===== src/rtl/shift_pkg.sv =====
// Shared definitions for the iterative 64-bit shifters (left and right).
// Latency: n/a (types, constants and a constant function only).
// Backpressure: n/a.
package shift_pkg;

  localparam int DATA_W  = 64;
  localparam int SHIFT_W = 6;

  typedef enum logic {
    IDLE = 1'b0,
    RUN  = 1'b1
  } shift_state_t;

  // Cycles per operation: six binary-weighted stages split into groups of step_bits.
  function automatic int calc_lat(input int step_bits);
    return SHIFT_W / step_bits;
  endfunction

endpackage


===== src/rtl/srl_stage.sv =====
// Single right-shift stage: shifts by 2**K when enabled, vacated MSBs take the fill bit.
// Latency: purely combinational.
// Backpressure: none.
// Ports: i_data operand, i_en stage enable (shift bit K), i_fill fill bit, o_data result.
module srl_stage
  import shift_pkg::*;
#(
  parameter int K = 0
) (
  input  logic [DATA_W-1:0] i_data,
  input  logic              i_en,
  input  logic              i_fill,
  output logic [DATA_W-1:0] o_data
);

  localparam int SH = 1 << K;

  always_comb begin
    o_data = i_data;
    if (i_en) begin
      o_data = {{SH{i_fill}}, i_data[DATA_W-1:SH]};
    end
  end

endmodule


===== src/rtl/srl_64b_iter.sv =====
// Iterative 64-bit logical/arithmetic right shifter, STEP_BITS stages applied per cycle.
// Latency: 6/STEP_BITS cycles from accepted init_i to the done_o pulse; one op per latency.
// Backpressure: init_i is ignored (not queued) while busy_o is high.
// Ports: clk_i, rst_i (sync, active-high); init_i start; arith_i arithmetic mode;
//        shift_i amount; data_i operand; busy_o in progress; done_o completion pulse;
//        data_o result, held until the next completion.
module srl_64b_iter
  import shift_pkg::*;
#(
  parameter int   STEP_BITS = 6,
  parameter logic ARITH_EN  = 1'b1
) (
  input  logic               clk_i,
  input  logic               rst_i,
  input  logic               init_i,
  input  logic               arith_i,
  input  logic [SHIFT_W-1:0] shift_i,
  input  logic [DATA_W-1:0]  data_i,
  output logic               busy_o,
  output logic               done_o,
  output logic [DATA_W-1:0]  data_o
);

  localparam int L = calc_lat(STEP_BITS);

  if (!(STEP_BITS == 1 || STEP_BITS == 2 || STEP_BITS == 3 || STEP_BITS == 6)) begin : g_bad_step
    $error("srl_64b_iter: STEP_BITS must be 1, 2, 3 or 6");
  end

  shift_state_t       r_state;
  logic [2:0]         r_cnt;
  logic [SHIFT_W-1:0] r_shift;
  logic               r_fill;
  logic [DATA_W-1:0]  r_work;
  logic [DATA_W-1:0]  r_data;
  logic               r_done;

  logic               w_idle;
  logic               w_last;
  logic [2:0]         w_grp;
  logic [SHIFT_W-1:0] w_shamt;
  logic               w_fill;
  logic [DATA_W-1:0]  w_src;
  logic [DATA_W-1:0]  w_next;
  logic [DATA_W-1:0]  w_grp_out [L];

  // In IDLE the datapath works straight off the inputs so group 0 is applied
  // in the acceptance cycle; in RUN it works off the captured operands.
  assign w_idle  = (r_state == IDLE);
  assign w_grp   = w_idle ? 3'd0 : r_cnt;
  assign w_shamt = w_idle ? shift_i : r_shift;
  assign w_fill  = w_idle ? (ARITH_EN & arith_i & data_i[DATA_W-1]) : r_fill;
  assign w_src   = w_idle ? data_i : r_work;
  assign w_last  = (w_grp == 3'(L - 1));

  // Each stage exists once; group g chains stages g*STEP_BITS .. g*STEP_BITS+STEP_BITS-1.
  for (genvar g = 0; g < L; g++) begin : g_grp
    logic [DATA_W-1:0] w_chain [STEP_BITS+1];
    assign w_chain[0] = w_src;
    for (genvar j = 0; j < STEP_BITS; j++) begin : g_stage
      srl_stage #(
        .K(g * STEP_BITS + j)
      ) u_stage (
        .i_data(w_chain[j]),
        .i_en  (w_shamt[g * STEP_BITS + j]),
        .i_fill(w_fill),
        .o_data(w_chain[j+1])
      );
    end
    assign w_grp_out[g] = w_chain[STEP_BITS];
  end

  always_comb begin
    w_next = w_grp_out[0];
    for (int g = 0; g < L; g++) begin
      if (w_grp == 3'(g)) begin
        w_next = w_grp_out[g];
      end
    end
  end

  always_ff @(posedge clk_i) begin
    if (rst_i) begin
      r_state <= IDLE;
      r_cnt   <= 3'd0;
      r_shift <= '0;
      r_fill  <= 1'b0;
      r_work  <= '0;
      r_data  <= '0;
      r_done  <= 1'b0;
    end else begin
      r_done <= 1'b0;
      case (r_state)
        IDLE: begin
          if (init_i) begin
            r_shift <= shift_i;
            r_fill  <= w_fill;
            if (w_last) begin
              // Single-cycle configuration: finish without entering RUN.
              r_data <= w_next;
              r_done <= 1'b1;
            end else begin
              r_work  <= w_next;
              r_cnt   <= 3'd1;
              r_state <= RUN;
            end
          end
        end
        RUN: begin
          if (w_last) begin
            r_data  <= w_next;
            r_done  <= 1'b1;
            r_cnt   <= 3'd0;
            r_state <= IDLE;
          end else begin
            r_work <= w_next;
            r_cnt  <= r_cnt + 3'd1;
          end
        end
        default: r_state <= IDLE;
      endcase
    end
  end

  assign busy_o = (r_state == RUN);
  assign done_o = r_done;
  assign data_o = r_data;

endmodule


===== config.mk =====
export PLATFORM = asap7
export DESIGN_NAME = srl_64b_iter
export DESIGN_NICKNAME = d
export VERILOG_FILES = /design/src/rtl/shift_pkg.sv /design/src/rtl/srl_stage.sv /design/src/rtl/srl_64b_iter.sv
export SDC_FILE = /design/constraint.sdc
export NUM_CORES = 1
export LEC_CHECK = 0
export ABC_AREA = 1
export BUFFER_PORTS_ARGS = -buffer_cell BUFx4_ASAP7_75t_R
export CAP_MARGIN = 25
export CORE_MARGIN = 2
export CORE_UTILIZATION = 50
export CORNER = WC
export CTS_BUF_LIST = BUFx4_ASAP7_75t_R
export DETAILED_ROUTE_END_ITERATION = 8
export PLACE_DENSITY = 0.74
export SLEW_MARGIN = 20
export SYNTH_ARGS = -nofsm -noshare
export SYNTH_HDL_FRONTEND = slang
export SYNTH_SLANG_ARGS = --single-unit

===== constraint.sdc =====
# times in ps, capacitances in fF
create_clock -name clk_i -period 460 [get_ports clk_i]
set_input_delay 46 -clock clk_i [delete_from_list [all_inputs] [get_ports clk_i]]
set_output_delay 46 -clock clk_i [all_outputs]
set_load 2 [all_outputs]

===== asap7_excerpts/config.mk =====
# Some lines of asap7/config.mk
# The design's config.mk overrides what is set with ?=.
export DONT_USE_CELLS          = *x1p*_ASAP7* *xp*_ASAP7*
export DONT_USE_CELLS          += SDF* ICG*
export IO_PLACER_H             ?= M4
export IO_PLACER_V             ?= M5
export MIN_ROUTING_LAYER       ?= M2
export MIN_CLK_ROUTING_LAYER   ?= M4
export MAX_ROUTING_LAYER       ?= M7

===== asap7_excerpts/tech.lef =====
# Some lines of asap7/lef/asap7_tech_1x_201209.lef
LAYER M1
  TYPE ROUTING ;
  DIRECTION VERTICAL ;
  PITCH 0.036 ;
  WIDTH 0.018 ;
END M1
LAYER M2
  TYPE ROUTING ;
  DIRECTION HORIZONTAL ;
  WIDTH 0.018 ;
  PITCH 0.045 0.036 ;
END M2
LAYER M3
  TYPE ROUTING ;
  DIRECTION VERTICAL ;
  PITCH 0.036 ;
  WIDTH 0.018 ;
END M3
LAYER M4
  TYPE ROUTING ;
  DIRECTION HORIZONTAL ;
  PITCH 0.048 ;
  WIDTH 0.024 ;
END M4
LAYER M5
  TYPE ROUTING ;
  DIRECTION VERTICAL ;
  PITCH 0.048 ;
  WIDTH 0.024 ;
END M5
LAYER M6
  TYPE ROUTING ;
  DIRECTION HORIZONTAL ;
  PITCH 0.064 ;
  WIDTH 0.032 ;
END M6
LAYER M7
  TYPE ROUTING ;
  DIRECTION VERTICAL ;
  PITCH 0.064 ;
  WIDTH 0.032 ;
  TYPE ROUTING ;
  DIRECTION VERTICAL ;
END M7
# Some lines of asap7/lef/asap7sc7p5t_28_R_1x_220121a.lef
SITE asap7sc7p5t
  CLASS CORE ;
  SIZE 0.054 BY 0.270 ;
END asap7sc7p5t

===== asap7_excerpts/setRC.tcl =====
# Some lines of asap7/setRC.tcl
# Resistance in kohm and capacitance in fF, per um of wire. Final timing uses extracted values instead.
set_layer_rc -layer M2 -resistance 4.62311E-02 -capacitance 1.84542E-01
set_layer_rc -layer M3 -resistance 3.63251E-02 -capacitance 1.53955E-01
set_layer_rc -layer M4 -resistance 2.03083E-02 -capacitance 1.89434E-01
set_layer_rc -layer M5 -resistance 1.93005E-02 -capacitance 1.71593E-01
set_layer_rc -layer M6 -resistance 1.18619E-02 -capacitance 1.76146E-01
set_layer_rc -layer M7 -resistance 1.25311E-02 -capacitance 1.47030E-01
set_wire_rc -signal -resistance 3.23151E-02 -capacitance 1.73323E-01
set_wire_rc -clock -resistance 5.13971E-02 -capacitance 1.44549E-01

===== asap7_excerpts/cells.lib =====
/* An excerpt, not the whole library; the values are those that the flow read. Cells: for some kinds
   of gate, the type with the most instances after synthesis (run 1). Some cells of the worst setup
   path after layout (run 1) are included. Some of that path's arcs have their delay table, with
   only the index points near the path's slews and loads. Of an arc's conditions, only those that
   set its delay on the path are kept. Units and nominal conditions, the same in each file, are
   given once. Everything else is left out. */
/* asap7/lib/NLDM/asap7sc7p5t_AO_RVT_SS_nldm_211120.lib.gz */
library (asap7sc7p5t_AO_RVT_SS_nldm_211120) {
  delay_model : table_lookup;
  capacitive_load_unit (1,ff);
  leakage_power_unit : "1pW";
  time_unit : "1ps";
  voltage_unit : "1V";
  nom_temperature : 100;
  nom_voltage : 0.63;
  operating_conditions (PVT_0P63V_100C) {
    process : 1;
    temperature : 100;
    voltage : 0.63;
  }
  lu_table_template (delay_template_7x7_x1) {
    variable_1 : input_net_transition;
    variable_2 : total_output_net_capacitance;
  }
  cell (AOI21x1_ASAP7_75t_R) {
    area : 0.11664;
    leakage_power () {
      value : 1808.77;
    }
    pin (Y) {
      direction : output;
      function : "(!A1 * !B) + (!A2 * !B)";
      max_capacitance : 23.04;
      timing () {
        related_pin : "B";
        timing_sense : negative_unate;
        timing_type : combinational;
        when : "(A1 * !A2)";
        cell_rise (delay_template_7x7_x1) {
          index_1 ("10, 20");
          index_2 ("1.44, 2.88");
          values ( \
            "21.2389, 30.6509", \
            "24.1901, 33.5064" \
          );
        }
      }
    }
    pin (A1) {
      direction : input;
      capacitance : 1.02945;
    }
    pin (A2) {
      direction : input;
      capacitance : 0.885352;
    }
    pin (B) {
      direction : input;
      capacitance : 1.06635;
    }
  }
}
/* asap7/lib/NLDM/asap7sc7p5t_OA_RVT_SS_nldm_211120.lib.gz */
library (asap7sc7p5t_OA_RVT_SS_nldm_211120) {
  lu_table_template (delay_template_7x7_x1) {
    variable_1 : input_net_transition;
    variable_2 : total_output_net_capacitance;
  }
  cell (OAI21x1_ASAP7_75t_R) {
    area : 0.11664;
    leakage_power () {
      value : 1909.21;
    }
    pin (Y) {
      direction : output;
      function : "(!A1 * !A2) + (!B)";
      max_capacitance : 46.08;
      timing () {
        related_pin : "A1";
        timing_sense : negative_unate;
        timing_type : combinational;
        cell_fall (delay_template_7x7_x1) {
          index_1 ("20, 40, 80, 160");
          index_2 ("1.44, 2.88");
          values ( \
            "17.9204, 24.3574", \
            "22.0894, 29.4123", \
            "28.4098, 37.3755", \
            "37.0388, 48.958" \
          );
        }
      }
    }
    pin (A1) {
      direction : input;
      capacitance : 1.02824;
    }
    pin (A2) {
      direction : input;
      capacitance : 0.874367;
    }
    pin (B) {
      direction : input;
      capacitance : 1.16756;
    }
  }
}
/* asap7/lib/NLDM/asap7sc7p5t_SEQ_RVT_SS_nldm_220123.lib */
library (asap7sc7p5t_SEQ_RVT_SS_nldm_220123) {
  lu_table_template (delay_template_7x7) {
    variable_1 : input_net_transition;
    variable_2 : total_output_net_capacitance;
  }
  cell (DFFHQNx3_ASAP7_75t_R) {
    area : 0.32076;
    pin (QN) {
      direction : output;
      function : "IQN";
      max_capacitance : 92.16;
      timing () {
        related_pin : "CLK";
        timing_sense : non_unate;
        timing_type : rising_edge;
        cell_fall (delay_template_7x7) {
          index_1 ("10, 20, 40");
          index_2 ("2.88, 5.76");
          values ( \
            "111.086, 123.555", \
            "114.678, 127.128", \
            "121.628, 134.066" \
          );
        }
      }
    }
    pin (CLK) {
      direction : input;
      capacitance : 0.447474;
    }
    pin (D) {
      direction : input;
      capacitance : 0.52504;
    }
    ff (IQN,IQNN) {
      clocked_on : "CLK";
      next_state : "!D";
    }
  }
}
/* asap7/lib/NLDM/asap7sc7p5t_SIMPLE_RVT_SS_nldm_211120.lib.gz */
library (asap7sc7p5t_SIMPLE_RVT_SS_nldm_211120) {
  lu_table_template (delay_template_7x7_x1) {
    variable_1 : input_net_transition;
    variable_2 : total_output_net_capacitance;
  }
  cell (NAND2x1_ASAP7_75t_R) {
    area : 0.08748;
    leakage_power () {
      value : 1019.9;
    }
    pin (Y) {
      direction : output;
      function : "(!A) + (!B)";
      max_capacitance : 46.08;
    }
    pin (A) {
      direction : input;
      capacitance : 0.924899;
    }
    pin (B) {
      direction : input;
      capacitance : 0.924444;
    }
  }
  cell (NOR2x1_ASAP7_75t_R) {
    area : 0.08748;
    pin (Y) {
      direction : output;
      function : "(!A * !B)";
      max_capacitance : 46.08;
      timing () {
        related_pin : "B";
        timing_sense : negative_unate;
        timing_type : combinational;
        cell_fall (delay_template_7x7_x1) {
          index_1 ("40, 80");
          index_2 ("1.44, 2.88");
          values ( \
            "25.8017, 33.9297", \
            "35.2207, 46.3748" \
          );
        }
      }
    }
    pin (A) {
      direction : input;
      capacitance : 0.940205;
    }
    pin (B) {
      direction : input;
      capacitance : 0.955654;
    }
  }
}

Cells and area after synthesis (run 1), for the excerpt's cell types
{"cell": "AOI21x1", "n": 470, "total_area_um2": 54.821}
{"cell": "OAI21x1", "n": 302, "total_area_um2": 35.225}
{"cell": "NAND2x1", "n": 238, "total_area_um2": 20.820}
{"cell": "NOR2x1", "n": 40, "total_area_um2": 3.499}
{"cell": "types not in the excerpt (19)", "n": 525, "total_area_um2": 72.127}
{"cell": "total", "n": 1575, "total_area_um2": 186.493}

Worst setup path after layout (run 1), arc by arc
Loads are pin plus wire capacitance. Wire resistance can move a delay away from a plain table lookup.
{"block": "layout_launch", "path_type": "reg-to-reg", "launch_clock_arrival_ps": 120.7}
{"cell": "DFFHQNx3", "pins": "CLK to QN", "edges": "rise to fall", "wire_delay_in_ps": 0.0, "input_slew_ps": 39.1, "fanout": 3, "load_fF": 3.63, "cell_delay_ps": 124.5}
{"cell": "BUFx6f", "pins": "A to Y", "edges": "fall to fall", "wire_delay_in_ps": 0.3, "input_slew_ps": 55.4, "fanout": 5, "load_fF": 7.42, "cell_delay_ps": 44.3}
{"cell": "OA21x2", "pins": "A2 to Y", "edges": "fall to fall", "wire_delay_in_ps": 0.7, "input_slew_ps": 22.0, "fanout": 4, "load_fF": 6.46, "cell_delay_ps": 56.3}
{"cell": "BUFx6f", "pins": "A to Y", "edges": "fall to fall", "wire_delay_in_ps": 0.7, "input_slew_ps": 43.8, "fanout": 2, "load_fF": 4.67, "cell_delay_ps": 38.5}
{"cell": "BUFx12f", "pins": "A to Y", "edges": "fall to fall", "wire_delay_in_ps": 0.4, "input_slew_ps": 16.7, "fanout": 6, "load_fF": 15.10, "cell_delay_ps": 31.4}
{"cell": "BUFx12f", "pins": "A to Y", "edges": "fall to fall", "wire_delay_in_ps": 0.7, "input_slew_ps": 23.5, "fanout": 3, "load_fF": 4.03, "cell_delay_ps": 29.2}
{"cell": "AOI21x1", "pins": "B to Y", "edges": "fall to rise", "wire_delay_in_ps": 0.4, "input_slew_ps": 11.3, "fanout": 2, "load_fF": 2.76, "cell_delay_ps": 30.0}
{"cell": "OAI21x1", "pins": "A1 to Y", "edges": "rise to fall", "wire_delay_in_ps": 0.5, "input_slew_ps": 51.0, "fanout": 2, "load_fF": 2.16, "cell_delay_ps": 27.6}
{"cell": "AOI21x1", "pins": "A2 to Y", "edges": "fall to rise", "wire_delay_in_ps": 0.2, "input_slew_ps": 31.9, "fanout": 2, "load_fF": 1.91, "cell_delay_ps": 29.3}
{"cell": "OAI21x1", "pins": "A2 to Y", "edges": "rise to fall", "wire_delay_in_ps": 0.1, "input_slew_ps": 41.0, "fanout": 2, "load_fF": 2.11, "cell_delay_ps": 26.1}
{"cell": "AOI21x1", "pins": "A2 to Y", "edges": "fall to rise", "wire_delay_in_ps": 0.2, "input_slew_ps": 34.3, "fanout": 1, "load_fF": 3.41, "cell_delay_ps": 39.3}
{"cell": "NOR2x1", "pins": "B to Y", "edges": "rise to fall", "wire_delay_in_ps": 1.2, "input_slew_ps": 67.5, "fanout": 2, "load_fF": 1.97, "cell_delay_ps": 36.0}
{"cell": "AOI21x1", "pins": "A2 to Y", "edges": "fall to rise", "wire_delay_in_ps": 0.1, "input_slew_ps": 37.0, "fanout": 1, "load_fF": 0.74, "cell_delay_ps": 22.4}
{"block": "layout_path_end", "arrival_time_ps": 661.3, "required_time_ps": 555.9, "path_slack_ps": -105.3}

==> flow_metrics.env, run 1 <==
export IMPL_root_buffer="BUFx4"
export IMPL_port_buffer_count=139
export IMPL_num_rows=70
export IMPL_gr_total_overflow=0
export IMPL_synth_warnings=1
export IMPL_yosysUniqueCellTypes=23
export IMPL_path_max_fanout=6
export IMPL_area_growth_synth_to_final_pct=22.0
export IMPL_cp_end_kind="register"
export IMPL_hpwl_um=3950
export IMPL_violations="setup timing"
export IMPL_slew_violations=0
export IMPL_period_minus_slack_ps=565
export IMPL_syn_nets=1649
export IMPL_skew_ps=11.3
export IMPL_arrival_ps=661
export IMPL_fill_cells=1844
export IMPL_fmax_mhz=1770
export IMPL_layout_common_cells="AOI21x1 (470), OAI21x1 (302), NAND2x1 (160)"
export IMPL_syn_area_um2=186
export IMPL_drc_errors=0
export IMPL_holdWs_ps=15.3
export IMPL_via_per_inst=7.95
export IMPL_ir_drop_mv=1.61
export IMPL_final_nets=1848
export IMPL_crit_type="reg2reg"
export IMPL_hold_viol_final=0
export IMPL_grt_pass1_wl_um=7650
export IMPL_die_area_um2=543
export IMPL_dpl_cell_count=1843
export IMPL_total_power_w=0.000811
export IMPL_antenna_left=0
export IMPL_critPathLaunchType="register"
export IMPL_worstPathRequired_ps=556
export IMPL_cts_buffer_depth=2
export IMPL_core_um2=363
export IMPL_io_pins=140
export IMPL_place_congestion=0.651
export IMPL_num_vias=15314
export IMPL_worstMarginPinSlew_ps=152
export IMPL_cts_tree="done"
export IMPL_layout_cells_non_filler=1927
export IMPL_fin_ws_ps=-105
export IMPL_status="complete, but fails checks"
export IMPL_finalWirelength_um=5060
export IMPL_final_common_cell="AOI21x1"
export IMPL_cts_sinks=140
export IMPL_multiInputGateArea_um2=133
export IMPL_p_per_area_nw_per_um2=3570
export IMPL_clk_pin_slew_ps=39
export IMPL_drtPass1Iterations=4
export IMPL_drive_above_1_share=0.265
export IMPL_numCtsBuffers=17
export IMPL_setup_tns_final_ps=-11324
export IMPL_drv_cap=0
export IMPL_clk_latency_ps=123
export IMPL_routedWlPerCell_um=2.63
export IMPL_slew_headroom=0.526
export IMPL_place_area_um2=207
export IMPL_period_share=1.23
export IMPL_stdcell_area_um2=227
export IMPL_hold_class="in2reg"
export IMPL_yosysSeqAreaShare=0.219
export IMPL_syn_inst=1575
export IMPL_dr_first_iter_drc_count=288
export IMPL_seq_area_um2=40.9
export IMPL_setup_viol=129
export IMPL_grt_max_degree=61
export IMPL_die_h_um=23.3
export IMPL_synth_area_per_cell_um2=0.118
export IMPL_power_leakage_nw=2840
export IMPL_grt_total_usage=0.111
export IMPL_grt_pass1_vias=14177
export IMPL_htree_levels=4
export IMPL_ys_ff_latch=140
export IMPL_antenna_cells=0
export IMPL_rsz0062_at_grt="yes"
export IMPL_die_width_um=23.3
export IMPL_initial_utilization=0.513
worst max-delay path: stages (launching register included):
cell	delay, ps
DFFHQNx3	125
BUFx6f	44
OA21x2	56
BUFx6f	39
BUFx12f	31
BUFx12f	29
AOI21x1	30
OAI21x1	28
AOI21x1	29
OAI21x1	26
AOI21x1	39
NOR2x1	36
AOI21x1	22
registers in the layout, indices dropped and copies added (netlist names):
signal	count
busy_o	1
data_o	64
done_o	1
r_cnt	3
r_fill	1
r_shift	6
r_work	64
layout make-up:
type	instances	share of cell area
multi-input combinational	1205	0.586
inverter	80	0.0169
tap	140	0.0179
timing repair buffer	328	0.185
clock inverter	13	0.00506
sequential	140	0.180
timing repair inverter	2	0.00103
clock buffer	19	0.00853
path summary, 6_finish.rpt:
| kind | endpoint | slack [ps] | cells past startpoint | startpoint |
|---|---|---|---|---|
| worst max-delay path | r_work[8]$_SDFFE_PP0P_ | -105 | 12 | busy_o$_SDFF_PP0_ |
| worst min-delay path | r_shift[0]$_SDFFE_PP0P_ | 15 | 3 | shift_i[0] |
| worst max register to register | r_work[8]$_SDFFE_PP0P_ | -105 | 12 | busy_o$_SDFF_PP0_ |
| worst min register to register | data_o[18]$_SDFFE_PP0P_ | 98 | 2 | data_o[18]$_SDFFE_PP0P_ |
metal layers:
layer  track usage  vias up  wire length (um)
M1               -     5832                 -
M2           0.238     8393              1720
M3           0.235      924              2600
M4          0.0322      150               516
M5          0.0306       11               205
M6        0.000567        4                15
M7        0.000834        -                 4
stage by stage:
stage	utilization	setup WS (ps)
2_1_floorplan	-	-35.3
3_3_place_gp	0.570	-92.9
3_5_place_dp	0.570	-101
4_1_cts	0.614	-91.7
5_1_grt	0.626	-119
6_report	0.626	-105
cell usage after synthesis:
| master | number | area (um^2) |
|---|---|---|
| BUFx3 | 43 | 3.76 |
| BUFx5 | 8 | 0.933 |
| BUFx6f | 10 | 1.46 |
| AOI21x1 | 470 | 54.8 |
| OA211x2 | 8 | 0.933 |
| BUFx4 | 11 | 1.12 |
| BUFx2 | 68 | 4.96 |
| AND2x2 | 4 | 0.350 |
| NOR2x1 | 40 | 3.50 |
| NAND2x1 | 238 | 20.8 |
| BUFx4f | 8 | 0.933 |
| AND3x1 | 3 | 0.262 |
| AO21x1 | 130 | 11.4 |
| NOR2x2 | 1 | 0.146 |
| BUFx12f | 2 | 0.525 |
| OAI21x1 | 302 | 35.2 |
| DFFHQNx1 | 140 | 40.8 |
| INVx1 | 76 | 3.32 |
| NAND2x2 | 1 | 0.146 |
| AND2x4 | 1 | 0.146 |
| INVx2 | 4 | 0.233 |
| OA21x2 | 6 | 0.612 |
| OR3x1 | 1 | 0.0875 |
report_power, final:
| part | total [W] | switching [W] | leakage [nW] | internal (W) |
|---|---|---|---|---|
| Sequential | 0.000301 | 0.00000588 | 373 | 0.000294 |
| Combinational | 0.000325 | 0.000195 | 2420 | 0.000127 |
| Clock | 0.000186 | 0.000116 | 50.1 | 0.0000696 |
cells by family (layout without fill, tap and decap cells):
logic type / count (synthesis) / after routing / share of synthesized area
buffers and inverters: 230 / 442 / 0.0925
and+or+nand+nor: 289 / 289 / 0.137
AOI/OAI and AO/OA: 916 / 916 / 0.552
DFF: 140 / 140 / 0.219
timing repair:
item / CTS / global route
setup buffers: 15 / 8
cloned: 14 / 5
endpoints found under the hold margin: 6 / 21
hold buffers: 6 / 6
resized for setup: 178 / 52
setup endpoints to repair: 129 / 129
pin swaps: 151 / 87
Power figures use the tool's default switching activity.
==> inputs of run 2 (changes only) <==
SETUP_SLACK_MARGIN = 40.0   (was default)
==> run 2 against run 1 <==
The flow still finishes with violations (setup timing). Highest routed layer unchanged. Clock power about the same. Non-clock buffer count down 3. Critical endpoint is now r_work[10]$_SDFFE_PP0P_. Core utilization down 0.16 points. Die area unchanged. Register-to-register slack about the same. First-iteration DRC count up 6.3%. Sequential share of layout area about the same.
==> flow_metrics.env, run 2 (synthesis gave the netlist of run 1 again) <==
export IMPL_status="complete, but fails checks"
export IMPL_violations="setup timing"
export IMPL_skew_ps=12.1
export IMPL_final_common_cell="AOI21x1"
export IMPL_clk_latency_ps=125
export IMPL_final_nets=1845
export IMPL_gr_total_overflow=0
export IMPL_cts_sinks=140
export IMPL_die_area_um2=543
export IMPL_cp_common_cell="AOI21x1"
export IMPL_arrival_ps=680
export IMPL_slew_violations=0
export IMPL_worstPathRequired_ps=575
export IMPL_hpwl_um=3950
export IMPL_fin_ws_ps=-105
export IMPL_initial_utilization=0.513
export IMPL_port_buffer_count=139
export IMPL_grt_pass1_wl_um=7650
export IMPL_drtPass1Iterations=4
export IMPL_hold_viol_final=0
export IMPL_antenna_left=0
export IMPL_io_pins=140
export IMPL_worstMarginPinSlew_ps=151
export IMPL_rsz0062_at_grt="yes"
export IMPL_wl_m3_um=2580
export IMPL_grt_pass1_vias=14171
export IMPL_path_cells="BUFx6f -> NAND2x2 -> OAI21x1 -> BUFx6f -> BUFx12f -> NAND2x1 -> AOI21x1 -> OAI21x1 -> AOI21x1 -> OAI21x1 -> AOI21x1 -> NOR2x1 -> AOI21x1"
export IMPL_swShare=0.391
export IMPL_dr_first_iter_drc_count=306
export IMPL_path_max_fanout=10
export IMPL_reg2reg_depth=13
export IMPL_grt_max_degree=61
export IMPL_layout_common_cells="AOI21x1 (470), OAI21x1 (302), NAND2x1 (167)"
export IMPL_crit_type="reg2reg"
export IMPL_cts_tree="done"
export IMPL_drv_cap=0
export IMPL_die_h_um=23.3
export IMPL_htree_levels=4
export IMPL_place_congestion=0.651
export IMPL_cp_slowest_stage_delay_ps=125
export IMPL_drc_errors=0
export IMPL_cts_buffer_depth=2
export IMPL_period_share=1.23
export IMPL_total_power_w=0.000809
export IMPL_period_minus_slack_ps=565
export IMPL_numCtsBuffers=17
export IMPL_routedWlPerCell_um=2.61
export IMPL_whs_endpoint="r_shift[0]$_SDFFE_PP0P_"
export IMPL_core_um2=363
export IMPL_via_per_inst=7.96
export IMPL_holdPathStages=3
export IMPL_clk_pin_slew_ps=39
export IMPL_grt_total_usage=0.111
export IMPL_clock_power_share=0.230
export IMPL_r2r_start="busy_o$_SDFF_PP0_"
export IMPL_slew_headroom=0.527
export IMPL_rrSetupSlack_ps=-105
export IMPL_ir_drop_mv=1.61
export IMPL_p_sw_w=0.000317
export IMPL_power_frac_comb=0.399
export IMPL_hold_class="in2reg"
export IMPL_drive_above_1_share=0.261
export IMPL_pwr_share_seq=0.371
export IMPL_num_rows=70
export IMPL_setup_viol=129
export IMPL_num_vias=15324
export IMPL_root_buffer="BUFx4"
export IMPL_finalWirelength_um=5020
export IMPL_intPower_w=0.000490
export IMPL_critPathLaunchType="register"
export IMPL_holdWs_ps=12.7
export IMPL_antenna_cells=0
export IMPL_cpMaxStageDelayCell="DFFHQNx3"
export IMPL_r2r_end="r_work[10]$_SDFFE_PP0P_"
export IMPL_die_width_um=23.3
export IMPL_wl_m2_um=1720
export IMPL_area_growth_synth_to_final_pct=21.7
export IMPL_p_per_area_nw_per_um2=3570
export IMPL_holdCritStartpoint="shift_i[0]"
export IMPL_m4WireLength_um=504
export IMPL_cp_end_kind="register"
export IMPL_fmax_mhz=1770
export IMPL_power_leakage_nw=2840
## run 2: changes by cell type in the layout (fill, tap and decap cells not counted), sizes merged
cell     delta
BUF         -3
CKINVDC     +1
INV         -1
## run 2: power groups by stage
stage,registers (W),clock network (W),logic [W]
after floorplan,0.000311,0,0.000224
after global placement,0.000312,0,0.000291
after detailed placement,0.000312,0,0.000293
after CTS,0.000301,0.000188,0.000316
after global routing,0.000301,0.000198,0.000336
final,0.000300,0.000186,0.000323
## run 2: through the flow
stage          worst slack, ps  instance area (um^2)  cells  TNS, ps  utilization
2_1_floorplan            -35.3                   187   1575    -3819            -
3_3_place_gp             -92.9                   207   1843   -10576        0.570
3_5_place_dp              -101                   207   1843   -11173        0.570
4_1_cts                  -91.7                   223   1910    -9907        0.614
5_1_grt                   -118                   227   1924   -13375        0.624
6_report                  -105                   227   1924   -11444        0.624
## run 2: how the worst max path moves through the flow
stage / startpoint / end / slack [ps] / cells after the start
finish: busy_o$_SDFF_PP0_ / r_work[10]$_SDFFE_PP0P_ / -105 / 13
global route: busy_o$_SDFF_PP0_ / data_o[22]$_SDFFE_PP0P_ / -118 / 12
CTS: busy_o$_SDFF_PP0_ / r_work[6]$_SDFFE_PP0P_ / -92 / 13
detailed placement: busy_o$_SDFF_PP0_ / r_work[22]$_SDFFE_PP0P_ / -101 / 11
global placement: busy_o$_SDFF_PP0_ / data_o[5]$_SDFFE_PP0P_ / -93 / 12
floorplan: busy_o$_SDFF_PP0_ / data_o[35]$_SDFFE_PP0P_ / -35 / 12
## run 2: layer usage
layer / part of all wire / GRT usage
M6: 0.00060 / 0.000567
M4: 0.10 / 0.0322
M3: 0.51 / 0.235
M2: 0.34 / 0.238
M5: 0.040 / 0.0306
M7: 0.00060 / 0.000834
## run 2: critical path, delay by kind of cell (launching register included)
kind / cells / cell delay (ps)
flops: 1 / 125
simple gates: 3 / 94
buf+inv: 3 / 125
compound gates: 7 / 202
## run 2: cell type report
type,instances,area (um^2)
Clock buffer,19,1.94
Inverter,80,4.01
Tap cell,140,4.08
Fill cell,1837,136
Timing Repair inverter,2,0.204
Clock inverter,13,1.15
Sequential cell,140,40.9
Multi-Input combinational cell,1205,133
Timing Repair Buffer,325,41.8
## run 2: what timing repair did
action,CTS,global route
hold endpoints to repair,6,21
resized for setup,181,38
pin swaps,151,142
endpoints found under the setup margin,131,131
gates cloned,14,3
setup buffers,15,5
hold buffers,6,6
==> inputs of run 3 (changes only) <==
ABC_AREA = default   (was 1)
SLEW_MARGIN = default   (was 20)
==> run 3 against run 2 <==
The run still ends with setup timing unresolved. Final cell count grew 9.7%. Non-clock buffer count grew 214. Synthesized area is essentially flat. Largest power group unchanged.
==> flow_metrics.env, run 3 <==
export IMPL_setup_tns_final_ps=-23419
export IMPL_yosys_area_top_type="DFFHQNx1"
export IMPL_ys_ff_latch=140
export IMPL_synth_common_cells="BUFx2 (171), DFFHQNx1 (140), AO21x1 (130)"
export IMPL_drv_cap=0
export IMPL_slew_violations=0
export IMPL_skew_ps=10.1
export IMPL_grt_pass1_wl_um=9440
export IMPL_final_nets=2032
export IMPL_stdcell_area_um2=232
export IMPL_cp_end_kind="register"
export IMPL_yosysUniqueCellTypes=41
export IMPL_layout_common_cells="BUFx2 (245), BUFx4 (157), DFFHQNx1 (139)"
export IMPL_worstMarginPinSlew_ps=141
export IMPL_power_leakage_nw=3130
export IMPL_die_width_um=23.3
export IMPL_grt_total_usage=0.141
export IMPL_numCtsBuffers=17
export IMPL_initial_utilization=0.513
export IMPL_clk_latency_ps=120
export IMPL_num_vias=18725
export IMPL_syn_nets=1666
export IMPL_status="complete, but fails checks"
export IMPL_finalWirelength_um=6750
export IMPL_period_share=1.46
export IMPL_yosysSeqAreaShare=0.219
export IMPL_via_per_inst=8.87
export IMPL_crit_type="reg2reg"
export IMPL_area_growth_synth_to_final_pct=24.5
export IMPL_hpwl_um=5420
export IMPL_worstPathRequired_ps=554
export IMPL_hold_viol_final=0
export IMPL_antenna_left=0
export IMPL_port_buffer_count=139
export IMPL_drc_errors=0
export IMPL_fmax_mhz=1490
export IMPL_htree_levels=4
export IMPL_die_area_um2=544
export IMPL_io_pins=140
export IMPL_synth_area_leaders="DFFHQNx1 (22%), OA211x2 (7.0%), BUFx2 (6.7%)"
export IMPL_final_common_cell="BUFx2"
export IMPL_cts_tree="done"
export IMPL_gr_total_overflow=0
export IMPL_grt_max_degree=50
export IMPL_die_h_um=23.3
export IMPL_period_minus_slack_ps=670
export IMPL_place_congestion=0.716
export IMPL_root_buffer="BUFx4"
export IMPL_clk_pin_slew_ps=42
export IMPL_cts_buffer_depth=2
export IMPL_syn_area_um2=187
export IMPL_drive_above_1_share=0.540
export IMPL_slew_headroom=0.560
export IMPL_critPathLaunchType="register"
export IMPL_synth_area_per_cell_um2=0.117
export IMPL_synth_warnings=1
export IMPL_setup_viol=129
export IMPL_grt_pass1_vias=15931
export IMPL_arrival_ps=764
export IMPL_antenna_cells=0
export IMPL_fin_ws_ps=-210
export IMPL_num_rows=70
export IMPL_cts_sinks=140
export IMPL_syn_inst=1592
export IMPL_drtPass1Iterations=5
export IMPL_hold_class="in2reg"
export IMPL_violations="setup timing"
export IMPL_synth_async_reset_ratio=0
export IMPL_dr_first_iter_drc_count=613
export IMPL_yosysMostFrequentCell="BUFx2"
export IMPL_place_area_um2=221
export IMPL_ir_drop_mv=1.58
export IMPL_synthFlopType="DFFHQNx1"
export IMPL_synth_top_area_frac=0.219
export IMPL_path_max_fanout=11
export IMPL_rsz0062_at_grt="yes"
export IMPL_p_per_area_nw_per_um2=3550
export IMPL_core_um2=363
export IMPL_routedWlPerCell_um=3.20
run 3: metrics by stage:
stage / setup slack, ps / hold slack (ps) / util / total power [W] / instances
after floorplan: -146 / 80.4 / - / 0.000534 / 1592
after global placement: -200 / 86.0 / 0.608 / 0.000636 / 2029
after detailed placement: -205 / 85.3 / 0.608 / 0.000638 / 2029
after CTS: -196 / 7.26 / 0.623 / 0.000811 / 2073
after global routing: -215 / 2.07 / 0.639 / 0.000840 / 2111
final: -210 / 12.1 / 0.639 / 0.000825 / 2111
run 3: repair_timing:
item,in CTS,in global routing
cloned,3,8
pin swaps,4,45
hold buffers,7,0
hold endpoints to repair,9,0
setup buffers,2,30
gates resized for setup,48,74
endpoints found under the setup margin,140,140
run 3: worst max-delay path, stage by stage (launching register included):
cell      delay [ps]
DFFHQNx3         139
INVx6             43
NAND2x2           35
BUFx6f            42
BUFx3             33
OA211x2           64
OA33x2            67
AO21x1            39
OA211x2           58
AO221x1           54
AO21x1            47
OAI21x1           21
run 3: layout make-up:
| type | instances | area [um^2] |
|---|---|---|
| fillers | 1989 | 131 |
| inverters | 96 | 4.33 |
| multi-input cells | 1163 | 129 |
| clock inverters | 14 | 1.39 |
| clock buffers | 18 | 1.84 |
| well taps | 140 | 4.08 |
| flip-flops and latches | 140 | 40.9 |
| repair buffers | 539 | 50.4 |
| repair inverters | 1 | 0.0875 |
run 3: final timing paths:
check	startpoint	to	slack (ps)	depth (start not counted)
worst max-delay path	busy_o$_SDFF_PP0_	data_o[3]$_SDFFE_PP0P_	-210	11
worst min-delay path	shift_i[2]	r_shift[2]$_SDFFE_PP0P_	12	3
worst max register to register	busy_o$_SDFF_PP0_	data_o[3]$_SDFFE_PP0P_	-210	11
worst min register to register	data_o[19]$_SDFFE_PP0P_	data_o[19]$_SDFFE_PP0P_	85	1
run 3: where the power goes:
part | total [W] | switching [W] | internal (W)
clock | 0.000181 | 0.000114 | 0.0000667
sequential | 0.000304 | 0.00000712 | 0.000296
combinational | 0.000340 | 0.000169 | 0.000169
run 3: cells by family after synthesis:
kind of cell / Yosys count / share of synthesized area
buffers and inverters: 291 / 0.104
AOI/OAI and AO/OA: 660 / 0.440
DFF: 140 / 0.219
xor gates and xnor gates: 1 / 0.000860
and+or+nand+nor: 500 / 0.237
run 3: routing by layer:
layer | wire length [um] | vias up | track usage | share of wire
M1 | - | 6609 | - | -
M2 | 2010 | 9642 | 0.306 | 0.30
M3 | 3070 | 2136 | 0.272 | 0.45
M4 | 1310 | 334 | 0.0704 | 0.19
M5 | 351 | 4 | 0.0433 | 0.052
M6 | 0 | 0 | 0 | 0
M7 | 0 | - | 0 | 0
